`src/rtl/mult_div_ctrl_pkg.sv`:
```
// Shared definitions for the multiply/divide unit: funct encodings, FSM states
// and small decode helpers used by the controller and the instruction decoder.
package mult_div_ctrl_pkg;

   localparam int MDU_NB_FUNCT = 6;

   localparam logic [MDU_NB_FUNCT-1:0] FUNCT_MFHI  = 6'b010000;
   localparam logic [MDU_NB_FUNCT-1:0] FUNCT_MTHI  = 6'b010001;
   localparam logic [MDU_NB_FUNCT-1:0] FUNCT_MFLO  = 6'b010010;
   localparam logic [MDU_NB_FUNCT-1:0] FUNCT_MTLO  = 6'b010011;
   localparam logic [MDU_NB_FUNCT-1:0] FUNCT_MULT  = 6'b011000;
   localparam logic [MDU_NB_FUNCT-1:0] FUNCT_MULTU = 6'b011001;
   localparam logic [MDU_NB_FUNCT-1:0] FUNCT_DIV   = 6'b011010;
   localparam logic [MDU_NB_FUNCT-1:0] FUNCT_DIVU  = 6'b011011;

   typedef enum logic [1:0] {
      ST_IDLE = 2'd0,
      ST_CALC = 2'd1,
      ST_FIX  = 2'd2,
      ST_DONE = 2'd3
   } mdu_state_e;

   function automatic logic is_muldiv(input logic [MDU_NB_FUNCT-1:0] funct);
      return (funct == FUNCT_MULT) || (funct == FUNCT_MULTU) ||
             (funct == FUNCT_DIV)  || (funct == FUNCT_DIVU);
   endfunction

   function automatic logic is_div_op(input logic [MDU_NB_FUNCT-1:0] funct);
      return (funct == FUNCT_DIV) || (funct == FUNCT_DIVU);
   endfunction

   function automatic logic is_signed_op(input logic [MDU_NB_FUNCT-1:0] funct);
      return (funct == FUNCT_MULT) || (funct == FUNCT_DIV);
   endfunction

endpackage

```
`src/rtl/mult_div_ctrl_iter_core.sv`:
```
// Iterative shift-add multiplier / restoring divider on operand magnitudes.
// One bit per step; sign correction is applied combinationally while i_fix is high.
module mult_div_ctrl_iter_core #(
   parameter int NB_DATA = 32
) (
   input  logic               i_clock,
   input  logic               i_reset,
   input  logic               i_load,
   input  logic               i_step,
   input  logic               i_fix,
   input  logic               i_is_div,
   input  logic               i_neg_res,
   input  logic               i_neg_rem,
   input  logic [NB_DATA-1:0] i_opa,
   input  logic [NB_DATA-1:0] i_opb,
   output logic [NB_DATA-1:0] o_hi,
   output logic [NB_DATA-1:0] o_lo
);

   logic [NB_DATA-1:0]   acc_q, acc_d;
   logic [NB_DATA-1:0]   lo_q, lo_d;
   logic [NB_DATA-1:0]   opb_q, opb_d;
   logic                 is_div_q, is_div_d;

   logic [NB_DATA-1:0]   mul_addend;
   logic [NB_DATA:0]     mul_sum;
   logic [NB_DATA:0]     div_shift;
   logic                 div_ge;
   logic [NB_DATA-1:0]   div_sub;
   logic [2*NB_DATA-1:0] prod_neg;

   // acc holds the running product high half (mul) or partial remainder (div);
   // lo holds the multiplier shifting out (mul) or dividend shifting into quotient (div).
   always_comb begin
      mul_addend = lo_q[0] ? opb_q : '0;
      mul_sum    = {1'b0, acc_q} + {1'b0, mul_addend};
      div_shift  = {acc_q, lo_q[NB_DATA-1]};
      div_ge     = (div_shift >= {1'b0, opb_q});
      div_sub    = div_shift[NB_DATA-1:0] - opb_q;

      acc_d    = acc_q;
      lo_d     = lo_q;
      opb_d    = opb_q;
      is_div_d = is_div_q;
      if (i_load) begin
         acc_d    = '0;
         lo_d     = i_opa;
         opb_d    = i_opb;
         is_div_d = i_is_div;
      end else if (i_step) begin
         if (is_div_q) begin
            acc_d = div_ge ? div_sub : div_shift[NB_DATA-1:0];
            lo_d  = {lo_q[NB_DATA-2:0], div_ge};
         end else begin
            acc_d = mul_sum[NB_DATA:1];
            lo_d  = {mul_sum[0], lo_q[NB_DATA-1:1]};
         end
      end
   end

   always_ff @(posedge i_clock) begin
      if (i_reset) begin
         acc_q    <= '0;
         lo_q     <= '0;
         opb_q    <= '0;
         is_div_q <= 1'b0;
      end else begin
         acc_q    <= acc_d;
         lo_q     <= lo_d;
         opb_q    <= opb_d;
         is_div_q <= is_div_d;
      end
   end

   always_comb begin
      prod_neg = -{acc_q, lo_q};
      o_hi     = acc_q;
      o_lo     = lo_q;
      if (i_fix) begin
         if (is_div_q) begin
            if (i_neg_res) o_lo = -lo_q;
            if (i_neg_rem) o_hi = -acc_q;
         end else if (i_neg_res) begin
            {o_hi, o_lo} = prod_neg;
         end
      end
   end

endmodule

```
`src/rtl/mult_div_ctrl.sv`:
```
// EX-stage multiply/divide controller: FSM, iteration counter, sign flags,
// architectural HI/LO and pipeline stall. Datapath lives in the iter core.
module mult_div_ctrl
   import mult_div_ctrl_pkg::*;
#(
   parameter int NB_DATA  = 32,
   parameter int NB_FUNCT = 6,
   parameter int NB_COUNT = $clog2(NB_DATA) + 1
) (
   input  logic                i_clock,
   input  logic                i_reset,
   input  logic                i_start,
   input  logic [NB_FUNCT-1:0] i_funct,
   input  logic [NB_DATA-1:0]  i_rfile_rs,
   input  logic [NB_DATA-1:0]  i_rfile_rt,
   input  logic                i_flush,
   output logic                o_stall,
   output logic                o_busy,
   output logic                o_done,
   output logic                o_div_zero,
   output logic [NB_DATA-1:0]  o_mf_result,
   output logic [NB_DATA-1:0]  o_hi,
   output logic [NB_DATA-1:0]  o_lo,
   output mdu_state_e          o_state
);

   localparam logic [NB_COUNT-1:0] LAST_STEP = NB_COUNT'(NB_DATA - 1);

   mdu_state_e          state_q, state_d;
   logic [NB_COUNT-1:0] count_q, count_d;
   logic                neg_res_q, neg_res_d;
   logic                neg_rem_q, neg_rem_d;
   logic                div_zero_q, div_zero_d;
   logic [NB_DATA-1:0]  hi_q, hi_d;
   logic [NB_DATA-1:0]  lo_q, lo_d;

   logic                idle_req;
   logic                accept_md;
   logic                div_zero_req;
   logic                rs_neg, rt_neg;
   logic [NB_DATA-1:0]  rs_mag, rt_mag;
   logic                core_load, core_step, core_fix;
   logic [NB_DATA-1:0]  core_hi, core_lo;

   // A request only acts in IDLE and is dropped when squashed in the same cycle.
   always_comb begin
      idle_req     = (state_q == ST_IDLE) && i_start && !i_flush;
      accept_md    = idle_req && is_muldiv(i_funct);
      div_zero_req = is_div_op(i_funct) && (i_rfile_rt == '0);
      rs_neg       = is_signed_op(i_funct) && i_rfile_rs[NB_DATA-1];
      rt_neg       = is_signed_op(i_funct) && i_rfile_rt[NB_DATA-1];
      rs_mag       = rs_neg ? -i_rfile_rs : i_rfile_rs;
      rt_mag       = rt_neg ? -i_rfile_rt : i_rfile_rt;
   end

   always_ff @(posedge i_clock) begin
      if (i_reset) begin
         state_q <= ST_IDLE;
      end else begin
         state_q <= state_d;
      end
   end

   always_comb begin
      state_d = state_q;
      case (state_q)
         ST_IDLE: begin
            if (accept_md) state_d = div_zero_req ? ST_DONE : ST_CALC;
         end
         ST_CALC: begin
            if (i_flush)                 state_d = ST_IDLE;
            else if (count_q == LAST_STEP) state_d = ST_FIX;
         end
         ST_FIX:  state_d = i_flush ? ST_IDLE : ST_DONE;
         ST_DONE: state_d = ST_IDLE;
         default: state_d = ST_IDLE;
      endcase
   end

   always_comb begin
      o_busy      = (state_q != ST_IDLE);
      o_done      = (state_q == ST_DONE);
      o_div_zero  = (state_q == ST_DONE) && div_zero_q;
      o_stall     = i_start && (state_q != ST_IDLE);
      core_load   = accept_md && !div_zero_req;
      core_step   = (state_q == ST_CALC);
      core_fix    = (state_q == ST_FIX);
      o_mf_result = '0;
      if (idle_req) begin
         if (i_funct == FUNCT_MFHI)      o_mf_result = hi_q;
         else if (i_funct == FUNCT_MFLO) o_mf_result = lo_q;
      end
   end

   // HI/LO change only on MTHI/MTLO, a divide-by-zero accept or an unflushed FIX.
   always_comb begin
      count_d    = count_q;
      neg_res_d  = neg_res_q;
      neg_rem_d  = neg_rem_q;
      div_zero_d = div_zero_q;
      hi_d       = hi_q;
      lo_d       = lo_q;
      if (accept_md) begin
         count_d    = '0;
         neg_res_d  = rs_neg ^ rt_neg;
         neg_rem_d  = rs_neg;
         div_zero_d = div_zero_req;
         if (div_zero_req) begin
            hi_d = i_rfile_rs;
            lo_d = '1;
         end
      end else if (core_step) begin
         count_d = count_q + NB_COUNT'(1);
      end
      if (idle_req && (i_funct == FUNCT_MTHI)) hi_d = i_rfile_rs;
      if (idle_req && (i_funct == FUNCT_MTLO)) lo_d = i_rfile_rs;
      if (core_fix && !i_flush) begin
         hi_d = core_hi;
         lo_d = core_lo;
      end
   end

   always_ff @(posedge i_clock) begin
      if (i_reset) begin
         count_q    <= '0;
         neg_res_q  <= 1'b0;
         neg_rem_q  <= 1'b0;
         div_zero_q <= 1'b0;
         hi_q       <= '0;
         lo_q       <= '0;
      end else begin
         count_q    <= count_d;
         neg_res_q  <= neg_res_d;
         neg_rem_q  <= neg_rem_d;
         div_zero_q <= div_zero_d;
         hi_q       <= hi_d;
         lo_q       <= lo_d;
      end
   end

   mult_div_ctrl_iter_core #(
      .NB_DATA (NB_DATA)
   ) u_iter_core (
      .i_clock   (i_clock),
      .i_reset   (i_reset),
      .i_load    (core_load),
      .i_step    (core_step),
      .i_fix     (core_fix),
      .i_is_div  (is_div_op(i_funct)),
      .i_neg_res (neg_res_q),
      .i_neg_rem (neg_rem_q),
      .i_opa     (rs_mag),
      .i_opb     (rt_mag),
      .o_hi      (core_hi),
      .o_lo      (core_lo)
   );

   assign o_hi    = hi_q;
   assign o_lo    = lo_q;
   assign o_state = state_q;

endmodule

```
`config.mk`:
```
export PLATFORM = asap7
export DESIGN_NAME = mult_div_ctrl
export DESIGN_NICKNAME = d
export VERILOG_FILES = /design/src/rtl/mult_div_ctrl_pkg.sv /design/src/rtl/mult_div_ctrl_iter_core.sv /design/src/rtl/mult_div_ctrl.sv
export SDC_FILE = /design/constraint.sdc
export NUM_CORES = 1
export LEC_CHECK = 0
export BUFFER_PORTS_ARGS = -buffer_cell BUFx2_ASAP7_75t_R
export CAP_MARGIN = 25
export CORE_MARGIN = 1
export CORE_UTILIZATION = 55
export CORNER = BC
export DETAILED_ROUTE_END_ITERATION = 16
export PLACE_DENSITY_LB_ADDON = 0.05
export SYNTH_ARGS = -nofsm -noshare
export SYNTH_HDL_FRONTEND = slang
export SYNTH_SLANG_ARGS = --single-unit
```
`constraint.sdc`:
```
# times in ps, capacitances in fF
create_clock -name i_clock -period 630 [get_ports i_clock]
set_input_delay 31.5 -clock i_clock [delete_from_list [all_inputs] [get_ports i_clock]]
set_output_delay 31.5 -clock i_clock [all_outputs]
set_load 10 [all_outputs]
```
== After elaboration in Yosys (flattened, before gate mapping) ==
Index checks and enable logic that the tools add are counted.

* Flip-flop bits (word level): 172
* Bits in latches: 0
* Bits in writable memories: 0
* Memory bits (read-only): 0
* Input bits: 74
* Output and inout bits: 102
* Logic and storage cells: 100
* Memories: 0

* Add/subtract/negate cells: 8
* Multiply operators: 0
* Divide/modulo/power cells: 0
* Magnitude comparators: 1
* Eq/ne operators: 14
* Shift-type cells: 0
* Muxes and demuxes: 33
* Bitwise operators: 1
* Reductions and logical operators: 32

{| class="wikitable"
|+ Operators by type and width
! cell !! count
|-
| $mux 32 || 27
|-
| $neg 32->32 || 4
|-
| $neg 64->64 || 1
|-
| $eq 6x5->1 const B || 9
|-
| $add 32x32->33 || 1
|-
| $ge 33x32->1 || 1
|-
| $logic_not 32->1 || 1
|-
| $sub 32x32->32 || 1
|-
| $logic_and 1x1->1 || 12
|-
| $reduce_bool 3->1 || 4
|-
| $mux 2 || 5
|-
| $pmux 2 s4 || 1
|-
| $add 6x1->6 const B || 1
|-
| $reduce_and 2->1 || 3
|-
| $logic_or 1x1->1 || 5
|-
| $eq 2x2->1 const B || 2
|-
| $reduce_bool 2->1 || 2
|-
| $reduce_or 2->1 || 2
|-
| $ne 3x2->1 const B || 1
|-
| $eq 2x1->1 const B || 1
|-
| $logic_not 1->1 || 2
|-
| $logic_not 2->1 || 1
|-
| $ne 2x2->1 const B || 1
|-
| $xor 1x1->1 || 1
|}

== Depth between registers and ports, before layout ==
Gate-level depths: netlist (run 1).

* Word-level depth: 8
* Gate-level depth with buffers: 18

== Modules after synthesis ==
Synthesis (run 1) repeated with hierarchy kept, for this count alone.

* Cells, all modules: 2,271
* Area, all modules: 272.048 sq um

{| class="wikitable"
|+ By module, submodules not included
! module !! times used !! cells an instance !! area an instance (sq um) !! seq. area each (sq um)
|-
| mult_div_ctrl_iter_core || 1 || 1,547 || 180.121 || 28.285
|-
| mult_div_ctrl || 1 || 724 || 91.927 || 21.870
|}

== Worst setup path before layout (run 1) ==
OpenSTA, ideal clock, no wires.

* Path type: register to register
* From: reg u_iter_core.lo_q[0]
* To: reg u_iter_core.acc_q[15]
* Setup time: 15.2 ps
* Data arrival time: 444.7 ps
* Required time: 614.8 ps
* Path slack: 170.1 ps
* Cell stages (with the launch flop): 19
* Path buffers: 6
* Clock period less this slack: 459.9 ps
* Cell sequence: DFFHQNx1 > BUFx2 > BUFx2 > BUFx2 > BUFx2 > BUFx2 > BUFx2 > OR2x2 > FAx1 > INVx1 > AO21x1 > AO21x1 > OA211x2 > OR4x1 > AND2x2 > OA222x2 > XNOR2x2 > AO221x1 > OA211x2

* Word-level cells in the longest chain between the ends: 3

{| class="wikitable"
|+ RTL lines
! item !! RTL line !! source
|-
| from (decl) || mult_div_ctrl_iter_core.sv:21 || <nowiki>logic [NB_DATA-1:0] lo_q, lo_d;</nowiki>
|-
| from (signal assigned) || mult_div_ctrl_iter_core.sv:69 || <nowiki>lo_q <= lo_d;</nowiki>
|-
| $mux 32 || mult_div_ctrl_iter_core.sv:35 || <nowiki>mul_addend = lo_q[0] ? opb_q : '0;</nowiki>
|-
| $add 32x32->33 || mult_div_ctrl_iter_core.sv:36 || <nowiki>mul_sum = {1'b0, acc_q} + {1'b0, mul_addend};</nowiki>
|-
| $mux 32 || mult_div_ctrl_iter_core.sv:51 || <nowiki>if (is_div_q) begin</nowiki>
|-
| to (signal assigned) || mult_div_ctrl_iter_core.sv:63 || <nowiki>acc_q <= '0;</nowiki>
|-
| to (signal assigned) || mult_div_ctrl_iter_core.sv:68 || <nowiki>acc_q <= acc_d;</nowiki>
|-
| to (decl) || mult_div_ctrl_iter_core.sv:20 || <nowiki>logic [NB_DATA-1:0] acc_q, acc_d;</nowiki>
|}

No other way between the ends.
A chain may end at the register's enable or synchronous reset.

== Worst setup path after layout (run 1) ==
* From: reg u_iter_core.lo_q[0]
* To: reg u_iter_core.acc_q[28]

The elaborated chain is that of the path after synthesis.

==> flow_metrics.env, run 1 <==
export IMPL_drt_total_wl_um=8000
export IMPL_min_from="i_rfile_rs[28]"
export IMPL_syn_inst=2309
export IMPL_max_freq_mhz=2190
export IMPL_ioPinCount=176
export IMPL_reg2regPathDepth=10
export IMPL_synth_area_top_cells="DFFHQNx1 (18%), XNOR2x2 (13%), OA211x2 (7.8%), AO21x1 (7.6%), AND2x2 (5.8%)"
export IMPL_clockPowerShare=0.424
export IMPL_nets=2426
export IMPL_routedWlPerCell_um=3.17
export IMPL_r2r_start="u_iter_core.lo_q[0]"
export IMPL_ys_seq_elements=172
export IMPL_irDropWorstVdd_mv=2.90
export IMPL_wl_m2_um=3140
export IMPL_port_buffers=175
export IMPL_clockBufferDepth=2
export IMPL_cts_buffers_inserted=17
export IMPL_grt_pass1_wl_um=11600
export IMPL_nFillCells=2725
export IMPL_rrSetupSlack_ps=172
export IMPL_synth_top_area_cell="DFFHQNx1"
export IMPL_core_um2=493
export IMPL_async_flop_share=0
export IMPL_timing_hold_ws_ps=2.95
export IMPL_final_cell_mix="AO21x1 (237), XNOR2x2 (220), BUFx2 (199)"
export IMPL_combPwrFrac=0.232
export IMPL_drc=0
export IMPL_multi_input_area_um2=203
export IMPL_syn_area_per_cell_um2=0.119
export IMPL_grt_usage=0.159
export IMPL_grt_pass1_vias=19600
export IMPL_clockRootBuffer="BUFx8"
export IMPL_cp_max_fo=46
export IMPL_cts_sinks=172
export IMPL_h_tree_depth=4
export IMPL_min_period_ps=458
export IMPL_p_leak_nw=218
export IMPL_hold_depth=3
export IMPL_worst_ep_required_time_ps=676
export IMPL_setup_tns_final_ps=0
export IMPL_rsz0062_at_grt="no"
export IMPL_detail_route_antenna_nets=0
export IMPL_yosysSeqAreaShare=0.183
export IMPL_rows=82
export IMPL_min_to="o_hi[28]"
export IMPL_grt_max_degree=66
export IMPL_cts_tree="built"
export IMPL_syn_area_um2=274
export IMPL_arrival_ps=504
export IMPL_yosys_warnings=1
export IMPL_relSlewSlack=0.312
export IMPL_p_int_mw=0.860
export IMPL_wl_m3_um=3610
export IMPL_fin_crit_sh=0.726
export IMPL_die_area_um2=591
export IMPL_dp_hpwl_um=6010
export IMPL_powerDensity_nw_per_um2=4310
export IMPL_vias=23100
export IMPL_placed_area_um2=279
export IMPL_end_kind="register"
export IMPL_setup_viol=0
export IMPL_synth_cell_types=41
export IMPL_routabilityCongestion=0.638
export IMPL_worst_slew_pin_slew_ps=220
export IMPL_antenna_cells=0
export IMPL_hp_class="in -> reg"
export IMPL_worstSetupStartpointType="register"
export IMPL_die_y_um=24.3
export IMPL_wl_m4_um=1020
export IMPL_swShare=0.310
export IMPL_ff_latch_area_um2=50.2
export IMPL_switching_power_mw=0.386
export IMPL_grt_overflow_total=0
export IMPL_clkLatencyLatePin_ps=69
export IMPL_drive_above_1_share=0.473
export IMPL_r2r_end="u_iter_core.acc_q[28]"
export IMPL_final_common_cell="AO21x1"
export IMPL_first_pass_iters=4
export IMPL_synthFlopType="DFFHQNx1"
export IMPL_skew_ps=12.2
export IMPL_p_seq_frac=0.343
export IMPL_drv_slew=0
export IMPL_path_class="reg -> reg"
export IMPL_via_per_inst=9.13
export IMPL_clk_pin_slew_ps=14
export IMPL_fin_area_um2=289
export IMPL_initial_utilization=0.556
export IMPL_die_w_um=24.3
export IMPL_synth_fp_nets=2385
export IMPL_cap_violations=0
export IMPL_yosys_area_top_type_share=0.183
export IMPL_hold_viol_final=0
export IMPL_drt_iter0_markers=596
export IMPL_synthToLayoutAreaGrowth_pct=5.71
export IMPL_status="finished clean"
[power by group through the flow]
| stage | sequential, mW | clock (mW) | combinational, mW |
|---|---|---|---|
| after floorplan | 0.434 | 0 | 0.240 |
| after global placement | 0.441 | 0 | 0.276 |
| after detailed placement | 0.441 | 0 | 0.282 |
| after CTS | 0.428 | 0.528 | 0.285 |
| after global routing | 0.428 | 0.546 | 0.296 |
| final | 0.428 | 0.529 | 0.289 |
[through the flow]
stage | power [mW] | utilization | std cells | setup slack (ps)
floorplan | 0.674 | - | 2309 | 170
global placement | 0.718 | 0.566 | 2470 | 180
detailed placement | 0.723 | 0.566 | 2471 | 180
CTS | 1.24 | 0.587 | 2524 | 177
global route | 1.27 | 0.588 | 2527 | 163
finish | 1.25 | 0.588 | 2527 | 172
[repair_timing]
| action | CTS | global route |
|---|---|---|
| hold endpoints to repair | 20 | 3 |
| resized for setup | 0 | 0 |
| setup buffers | 0 | 0 |
| endpoints found under the setup margin | 0 | 0 |
| hold buffers | 21 | 3 |
[cells in the mapped netlist (72+ instances only)]
| cell type | count |
|---|---|
| AND2x2 | 180 |
| AND3x1 | 76 |
| AO21x1 | 237 |
| AOI211x1 | 72 |
| BUFx2 | 190 |
| DFFHQNx1 | 172 |
| INVx1 | 153 |
| NAND2x1 | 157 |
| OA211x2 | 184 |
| OA21x2 | 112 |
| OR3x1 | 82 |
| XNOR2x2 | 220 |
[metal layers]
| layer | vias to the layer above | GRT usage |
|---|---|---|
| M1 | 8264 | - |
| M2 | 12800 | 0.396 |
| M3 | 1787 | 0.295 |
| M4 | 206 | 0.0503 |
| M5 | 2 | 0.0369 |
| M6 | 0 | 0 |
| M7 | - | 0 |
[worst max-delay path by stage]
stage | from | end | depth (start not counted)
floorplan | u_iter_core.lo_q[0] | u_iter_core.acc_q[15] | 18
global placement | u_iter_core.lo_q[0] | u_iter_core.acc_q[29] | 10
detailed placement | u_iter_core.lo_q[0] | u_iter_core.acc_q[29] | 10
CTS | u_iter_core.lo_q[0] | u_iter_core.acc_q[28] | 10
global route | u_iter_core.lo_q[0] | u_iter_core.acc_q[28] | 10
finish | u_iter_core.lo_q[0] | u_iter_core.acc_q[28] | 10
[area by class of cell]
| cell class | instances | share of cell area |
|---|---|---|
| clock buffers | 19 | 0.0203 |
| flip-flops and latches | 172 | 0.173 |
| multi-input cells | 1791 | 0.701 |
| inverters | 153 | 0.0231 |
| clock inverters | 13 | 0.00987 |
| well taps | 164 | 0.0165 |
| repair buffers | 215 | 0.0558 |
[registers in the layout (all words and copies together), names as in the netlist]
signal                cells
o_hi                     32
u_iter_core.is_div_q      1
o_state                   2
u_iter_core.opb_q        32
u_iter_core.lo_q         32
neg_res_q                 1
count_q                   6
u_iter_core.acc_q        32
o_lo                     32
neg_rem_q                 1
div_zero_q                1
[worst max-delay path, cell delays in order (launching register included)]
cell	delay, ps
DFFHQNx2	92
INVx1	104
OA21x2	36
OR3x1	28
AO221x1	28
OA211x2	32
NAND3x1	15
AND3x1	26
AO221x1	26
XNOR2x2	25
AOI221x1	10
[kinds of logic after synthesis]
logic type | share of synthesized area
DFF | 0.183
xor gates and xnor gates | 0.155
AOI/OAI and AO/OA | 0.327
and+or+nand+nor | 0.240
adders and majority gates | 0.0183
buffers and inverters | 0.0760
No activity file was read; power rests on OpenSTA's default activity.
==> run 2, diff against run 1 <==
ABC_AREA = 1   (was unset)
clock period = 439 ps   (was 630 ps; I/O delays follow)
==> run 2 against run 1 <==
Critical path depth up 3. Sequential share of layout area decreased by 2.4 points. Area after synthesis rose by 14%. First-iteration DRC count is 27% lower. Wire length grew 13%. Non-clock buffer count up 88. Register-to-register slack worse by 92 ps. Clock power increased by 39%. Worst hold slack lost 2.8 ps. Total power increased by 75%. Count of clock-buffer cells in the layout is 2 lower. Utilization increased by 0.79 points. Critical endpoint is now u_iter_core.acc_q[24].
==> flow_metrics.env, run 2 <==
export IMPL_status="finished clean"
export IMPL_relSlewSlack=0.273
export IMPL_p_leak_nw=238
export IMPL_powerDensity_nw_per_um2=6490
export IMPL_cp_max_fo=40
export IMPL_yosys_area_top_type_share=0.160
export IMPL_synth_commonest_cells="INVx1 (396), NAND2x1 (372), AOI21x1 (311)"
export IMPL_irDropWorstVdd_mv=3.41
export IMPL_core_um2=566
export IMPL_min_period_ps=359
export IMPL_cts_buffers_inserted=17
export IMPL_nFillCells=3259
export IMPL_routabilityCongestion=0.673
export IMPL_grt_overflow_total=0
export IMPL_hold_viol_final=0
export IMPL_drt_total_wl_um=9030
export IMPL_clk_pin_slew_ps=13
export IMPL_grt_max_degree=47
export IMPL_synthToLayoutAreaGrowth_pct=7.54
export IMPL_dp_slack_ps=89.7
export IMPL_dp_hpwl_um=7420
export IMPL_rsz0062_at_grt="no"
export IMPL_clockPowerShare=0.336
export IMPL_worst_ep_required_time_ps=486
export IMPL_p_seq_frac=0.288
export IMPL_m4_usage=0.0612
export IMPL_die_w_um=25.9
export IMPL_end_kind="register"
export IMPL_die_y_um=25.9
export IMPL_syn_area_per_cell_um2=0.107
export IMPL_nets=3155
export IMPL_async_flop_share=0
export IMPL_hp_class="in -> reg"
export IMPL_antenna_cells=0
export IMPL_r2r_start="u_iter_core.lo_q[0]"
export IMPL_drv_slew=0
export IMPL_clkLatencyLatePin_ps=68
export IMPL_fin_ws_ps=80.4
export IMPL_synth_cell_types=42
export IMPL_clockBufferDepth=2
export IMPL_min_from="i_rfile_rs[3]"
export IMPL_yosysMostFrequentCell="INVx1"
export IMPL_gr_max_usage_layer="M2"
export IMPL_rows=88
export IMPL_clockRootBuffer="BUFx8"
export IMPL_grt_util_m3=0.287
export IMPL_drc=0
export IMPL_combPwrFrac=0.376
export IMPL_cts_tree="built"
export IMPL_ioPinCount=176
export IMPL_final_common_cell="INVx1"
export IMPL_cap_violations=0
export IMPL_arrival_ps=406
export IMPL_path_class="reg -> reg"
export IMPL_yosysSeqAreaShare=0.160
export IMPL_yosys_warnings=1
export IMPL_detail_route_antenna_nets=0
export IMPL_worst_slew_pin_slew_ps=233
export IMPL_fin_crit_sh=0.817
export IMPL_first_pass_iters=4
export IMPL_routedWlPerCell_um=2.76
export IMPL_vias=26100
export IMPL_port_buffers=175
export IMPL_initial_utilization=0.554
export IMPL_swShare=0.401
export IMPL_drt_iter0_markers=435
export IMPL_synth_fp_nets=2997
export IMPL_ys_seq_elements=172
export IMPL_h_tree_depth=4
export IMPL_final_cell_mix="INVx1 (394), NAND2x1 (372), AOI21x1 (311)"
export IMPL_via_per_inst=7.99
export IMPL_grtUsagem2=0.413
export IMPL_drive_above_1_share=0.291
export IMPL_critPathLaunch="u_iter_core.lo_q[0]"
export IMPL_synth_top_area_cell="DFFHQNx1"
export IMPL_worstSetupStartpointType="register"
export IMPL_grt_usage=0.161
export IMPL_skew_ps=12.9
export IMPL_max_freq_mhz=2790
export IMPL_syn_inst=2921
export IMPL_synthFlopType="DFFHQNx1"
export IMPL_setup_viol=0
export IMPL_grt_pass1_wl_um=13300
export IMPL_setup_tns_final_ps=0
export IMPL_cts_sinks=172
export IMPL_switching_power_mw=0.877
export IMPL_synth_area_top_cells="DFFHQNx1 (16%), AOI21x1 (12%), NAND2x1 (10%), OAI21x1 (9.3%), XOR2x2 (7.8%)"
export IMPL_grt_pass1_vias=22700
export IMPL_die_area_um2=669
export IMPL_p_int_mw=1.31
export IMPL_cts_setup_buffers=0
export IMPL_syn_area_um2=313
-- run 2: cell types whose count changed after synthesis, moves of 74 or more --
cell     before  now
XNOR2x2     220   31
XOR2x2       41  153
INVx1       153  396
OR3x1        82    8
OAI21x1      27  250
BUFx2       190  111
NAND2x1     157  372
AOI21x1      31  311
OA211x2     184   15
NOR2x1       68  271
-- run 2: cell type report --
cell class	count	area, µm²	share of cell area
multi-input cells	2168	231	0.686
flip-flops and latches	172	50.2	0.149
repair buffers	303	22.9	0.0679
inverters	417	18.6	0.0552
clock buffers	17	5.31	0.0158
well taps	176	5.13	0.0152
clock inverters	15	3.76	0.0112
-- run 2: what timing repair did --
item                                    in CTS  in global routing
endpoints found under the hold margin       56                  1
gates resized for setup                      0                  0
hold buffers                                94                  1
endpoints found under the setup margin       0                  0
-- run 2: power by group through the flow --
stage	clock [mW]	combinational, mW	sequential (mW)
after floorplan	0	0.726	0.631
after global placement	0	0.792	0.647
after detailed placement	0	0.794	0.647
after CTS	0.741	0.812	0.628
after global routing	0.762	0.848	0.628
final	0.735	0.822	0.628
-- run 2: per-layer routing --
metal  routed length [µm]  part of all wire
M2                   3670              0.41
M3                   3900              0.43
M4                   1300              0.14
M5                    169             0.019
M6                      0                 0
M7                      0                 0
-- run 2: worst paths after layout --
check | slack, ps | to | cells after the start
worst max-delay path | 80 | u_iter_core.acc_q[24] | 13
worst min-delay path | 0.2 | o_hi[3] | 5
worst max register to register | 80 | u_iter_core.acc_q[24] | 13
worst min register to register | 38 | o_lo[16] | 1
-- run 2: kinds of logic after synthesis --
family	share of synthesized area
XOR/XNOR	0.0953
flip-flops	0.160
adder cells (fa/ha/maj)	0.00172
AND/OR/NAND/NOR	0.300
AO/OA/AOI/OAI	0.340
buffers and inverters	0.103
-- run 2: through the flow --
stage	instances	power, mW	utilization	area [µm²]	hold slack [ps]
after floorplan	2921	1.36	-	313	25.7
after detailed placement	3141	1.44	0.567	321	37.5
after CTS	3267	2.18	0.595	337	0.0268
final	3268	2.19	0.595	337	0.161
after global routing	3268	2.24	0.595	337	0.164
after global placement	3141	1.44	0.567	321	36.6
-- run 2: critical path, stage by stage, from the launching register on --
cell and delay (ps):
DFFHQNx1 43, BUFx6f 22, NOR2x1 41, XOR2x2 38, INVx1 11, NAND2x1 13, NOR2x1 19, AND2x2 21
AND3x1 19, NAND2x1 8, NAND2x1 15, OR2x2 18, NAND2x1 8, AOI21x1 9
==> run 3, diff against run 2 <==
clock period = 314 ps   (was 439 ps; I/O delays follow)
==> run 3 against run 2 <==
Design area increased by 2.9%. Wire length up 3.6%. Combinational power up 46%. Cell count up 3.7%. Clock skew down 3.9 ps. Register-to-register slack worse by 64 ps. Worst hold slack improved by 1.7 ps. Total power grew 41%.
==> flow_metrics.env, run 3 (synthesis results as in run 2) <==
export IMPL_cts_tree="built"
export IMPL_grt_pass1_vias=23500
export IMPL_rrSetupSlack_ps=16
export IMPL_status="finished clean"
export IMPL_rows=88
export IMPL_end_kind="primary output"
export IMPL_slowest_stage="DFFHQNx1"
export IMPL_h_tree_depth=4
export IMPL_drt_iter0_markers=436
export IMPL_max_freq_mhz=3290
export IMPL_skew_ps=8.95
export IMPL_die_w_um=25.9
export IMPL_arrival_ps=288
export IMPL_antenna_cells=0
export IMPL_power_mw=3.09
export IMPL_powerDensity_nw_per_um2=8900
export IMPL_worst_ep_required_time_ps=298
export IMPL_port_buffers=175
export IMPL_cts_buffers_inserted=17
export IMPL_grt_max_degree=51
export IMPL_setup_viol=0
export IMPL_min_period_ps=304
export IMPL_vias=26800
export IMPL_clkLatencyLatePin_ps=67
export IMPL_dp_hpwl_um=7730
export IMPL_setup_tns_final_ps=0
export IMPL_cp_max_fo=34
export IMPL_drc=0
export IMPL_path_cells="AND2x2, AND3x1, BUFx3, AND2x2, BUFx2"
export IMPL_hold_buffers=132
export IMPL_cts_setup_buffers=0
export IMPL_hold_depth=4
export IMPL_die_area_um2=669
export IMPL_synthToLayoutAreaGrowth_pct=10.6
export IMPL_p_leak_nw=252
export IMPL_die_y_um=25.9
export IMPL_via_per_inst=7.92
export IMPL_worstSetupStartpointType="register"
export IMPL_nets=3275
export IMPL_first_pass_iters=4
export IMPL_final_common_cell="INVx1"
export IMPL_drv_slew=0
export IMPL_core_um2=566
export IMPL_drt_total_wl_um=9360
export IMPL_worst_slew_pin_slew_ps=142
export IMPL_clockBufferDepth=2
export IMPL_path_class="reg -> out"
export IMPL_min_from="i_rfile_rt[18]"
export IMPL_cts_resized=0
export IMPL_detail_route_antenna_nets=0
export IMPL_cap_violations=0
export IMPL_grt_overflow_total=0
export IMPL_grt_usage=0.166
export IMPL_irDropWorstVdd_mv=4.04
export IMPL_drive_above_1_share=0.318
export IMPL_clockRootBuffer="BUFx8"
export IMPL_relSlewSlack=0.555
export IMPL_cpPeakStageDelay_ps=61
export IMPL_fin_crit_sh=0.967
export IMPL_clk_pin_slew_ps=14
export IMPL_initial_utilization=0.554
export IMPL_ioPinCount=176
export IMPL_final_cell_mix="INVx1 (394), NAND2x1 (372), AOI21x1 (311)"
export IMPL_r2r_start="o_state[0]"
export IMPL_rsz0062_at_grt="no"
export IMPL_routabilityCongestion=0.666
export IMPL_reg2regPathDepth=10
export IMPL_routedWlPerCell_um=2.76
export IMPL_min_to="u_iter_core.opb_q[18]"
export IMPL_r2r_end="u_iter_core.opb_q[17]"
export IMPL_hold_viol_final=0
export IMPL_grt_pass1_wl_um=13600
export IMPL_cts_sinks=172
export IMPL_placed_area_um2=329
export IMPL_hp_class="in -> reg"
export IMPL_fin_area_um2=347
export IMPL_critPathMostFrequentCell="AND2x2"
## run 3: worst max-delay path by stage
stage | end | cells after the start | startpoint
3_3_place_gp | u_iter_core.acc_q[27] | 15 | u_iter_core.lo_q[0]
3_5_place_dp | u_iter_core.acc_q[27] | 15 | u_iter_core.lo_q[0]
6_report | o_mf_result[11] | 5 | o_state[0]
4_1_cts | o_mf_result[11] | 5 | o_state[0]
2_1_floorplan | u_iter_core.acc_q[13] | 15 | u_iter_core.lo_q[0]
5_1_grt | o_mf_result[11] | 5 | o_state[0]
## run 3: power breakdown
group	leakage, nW	switching, mW	internal, mW
logic	216	0.744	0.459
registers	28.4	0.0186	0.847
clock network	7.15	0.456	0.560
## run 3: layout make-up
type                            instances  area, µm²
Multi-Input combinational cell       2168        231
Fill cell                            3190        219
Sequential cell                       172       50.2
Timing Repair Buffer                  423       33.3
Inverter                              417       18.6
Clock buffer                           19       5.61
Tap cell                              176       5.13
Clock inverter                         13       2.65
## run 3: metal layers
metal | routed length [µm] | share of wire | vias up | GRT usage
M7 | 1 | 0.00011 | - | 0
M6 | 1 | 0.00011 | 2 | 0
M5 | 165 | 0.018 | 6 | 0.0254
M4 | 1470 | 0.16 | 155 | 0.0642
M3 | 4030 | 0.43 | 2048 | 0.300
M2 | 3690 | 0.39 | 14600 | 0.424
M1 | - | - | 10000 | -
## run 3: worst max-delay path, delay by kind of cell, from the launching register on
| kind | cells | cell delay [ps] |
|---|---|---|
| DFF | 1 | 61 |
| and+or+nand+nor | 3 | 78 |
| buffers and inverters | 2 | 52 |
## run 3: through the flow
step,utilization,cells,hold slack (ps),setup WS (ps)
CTS,0.613,3388,0.145,13.0
finish,0.613,3388,1.91,10.4
detailed placement,0.581,3224,35.7,21.0
global route,0.613,3388,0.614,1.73
floorplan,-,2921,19.4,3.59
global placement,0.581,3224,35.2,24.7
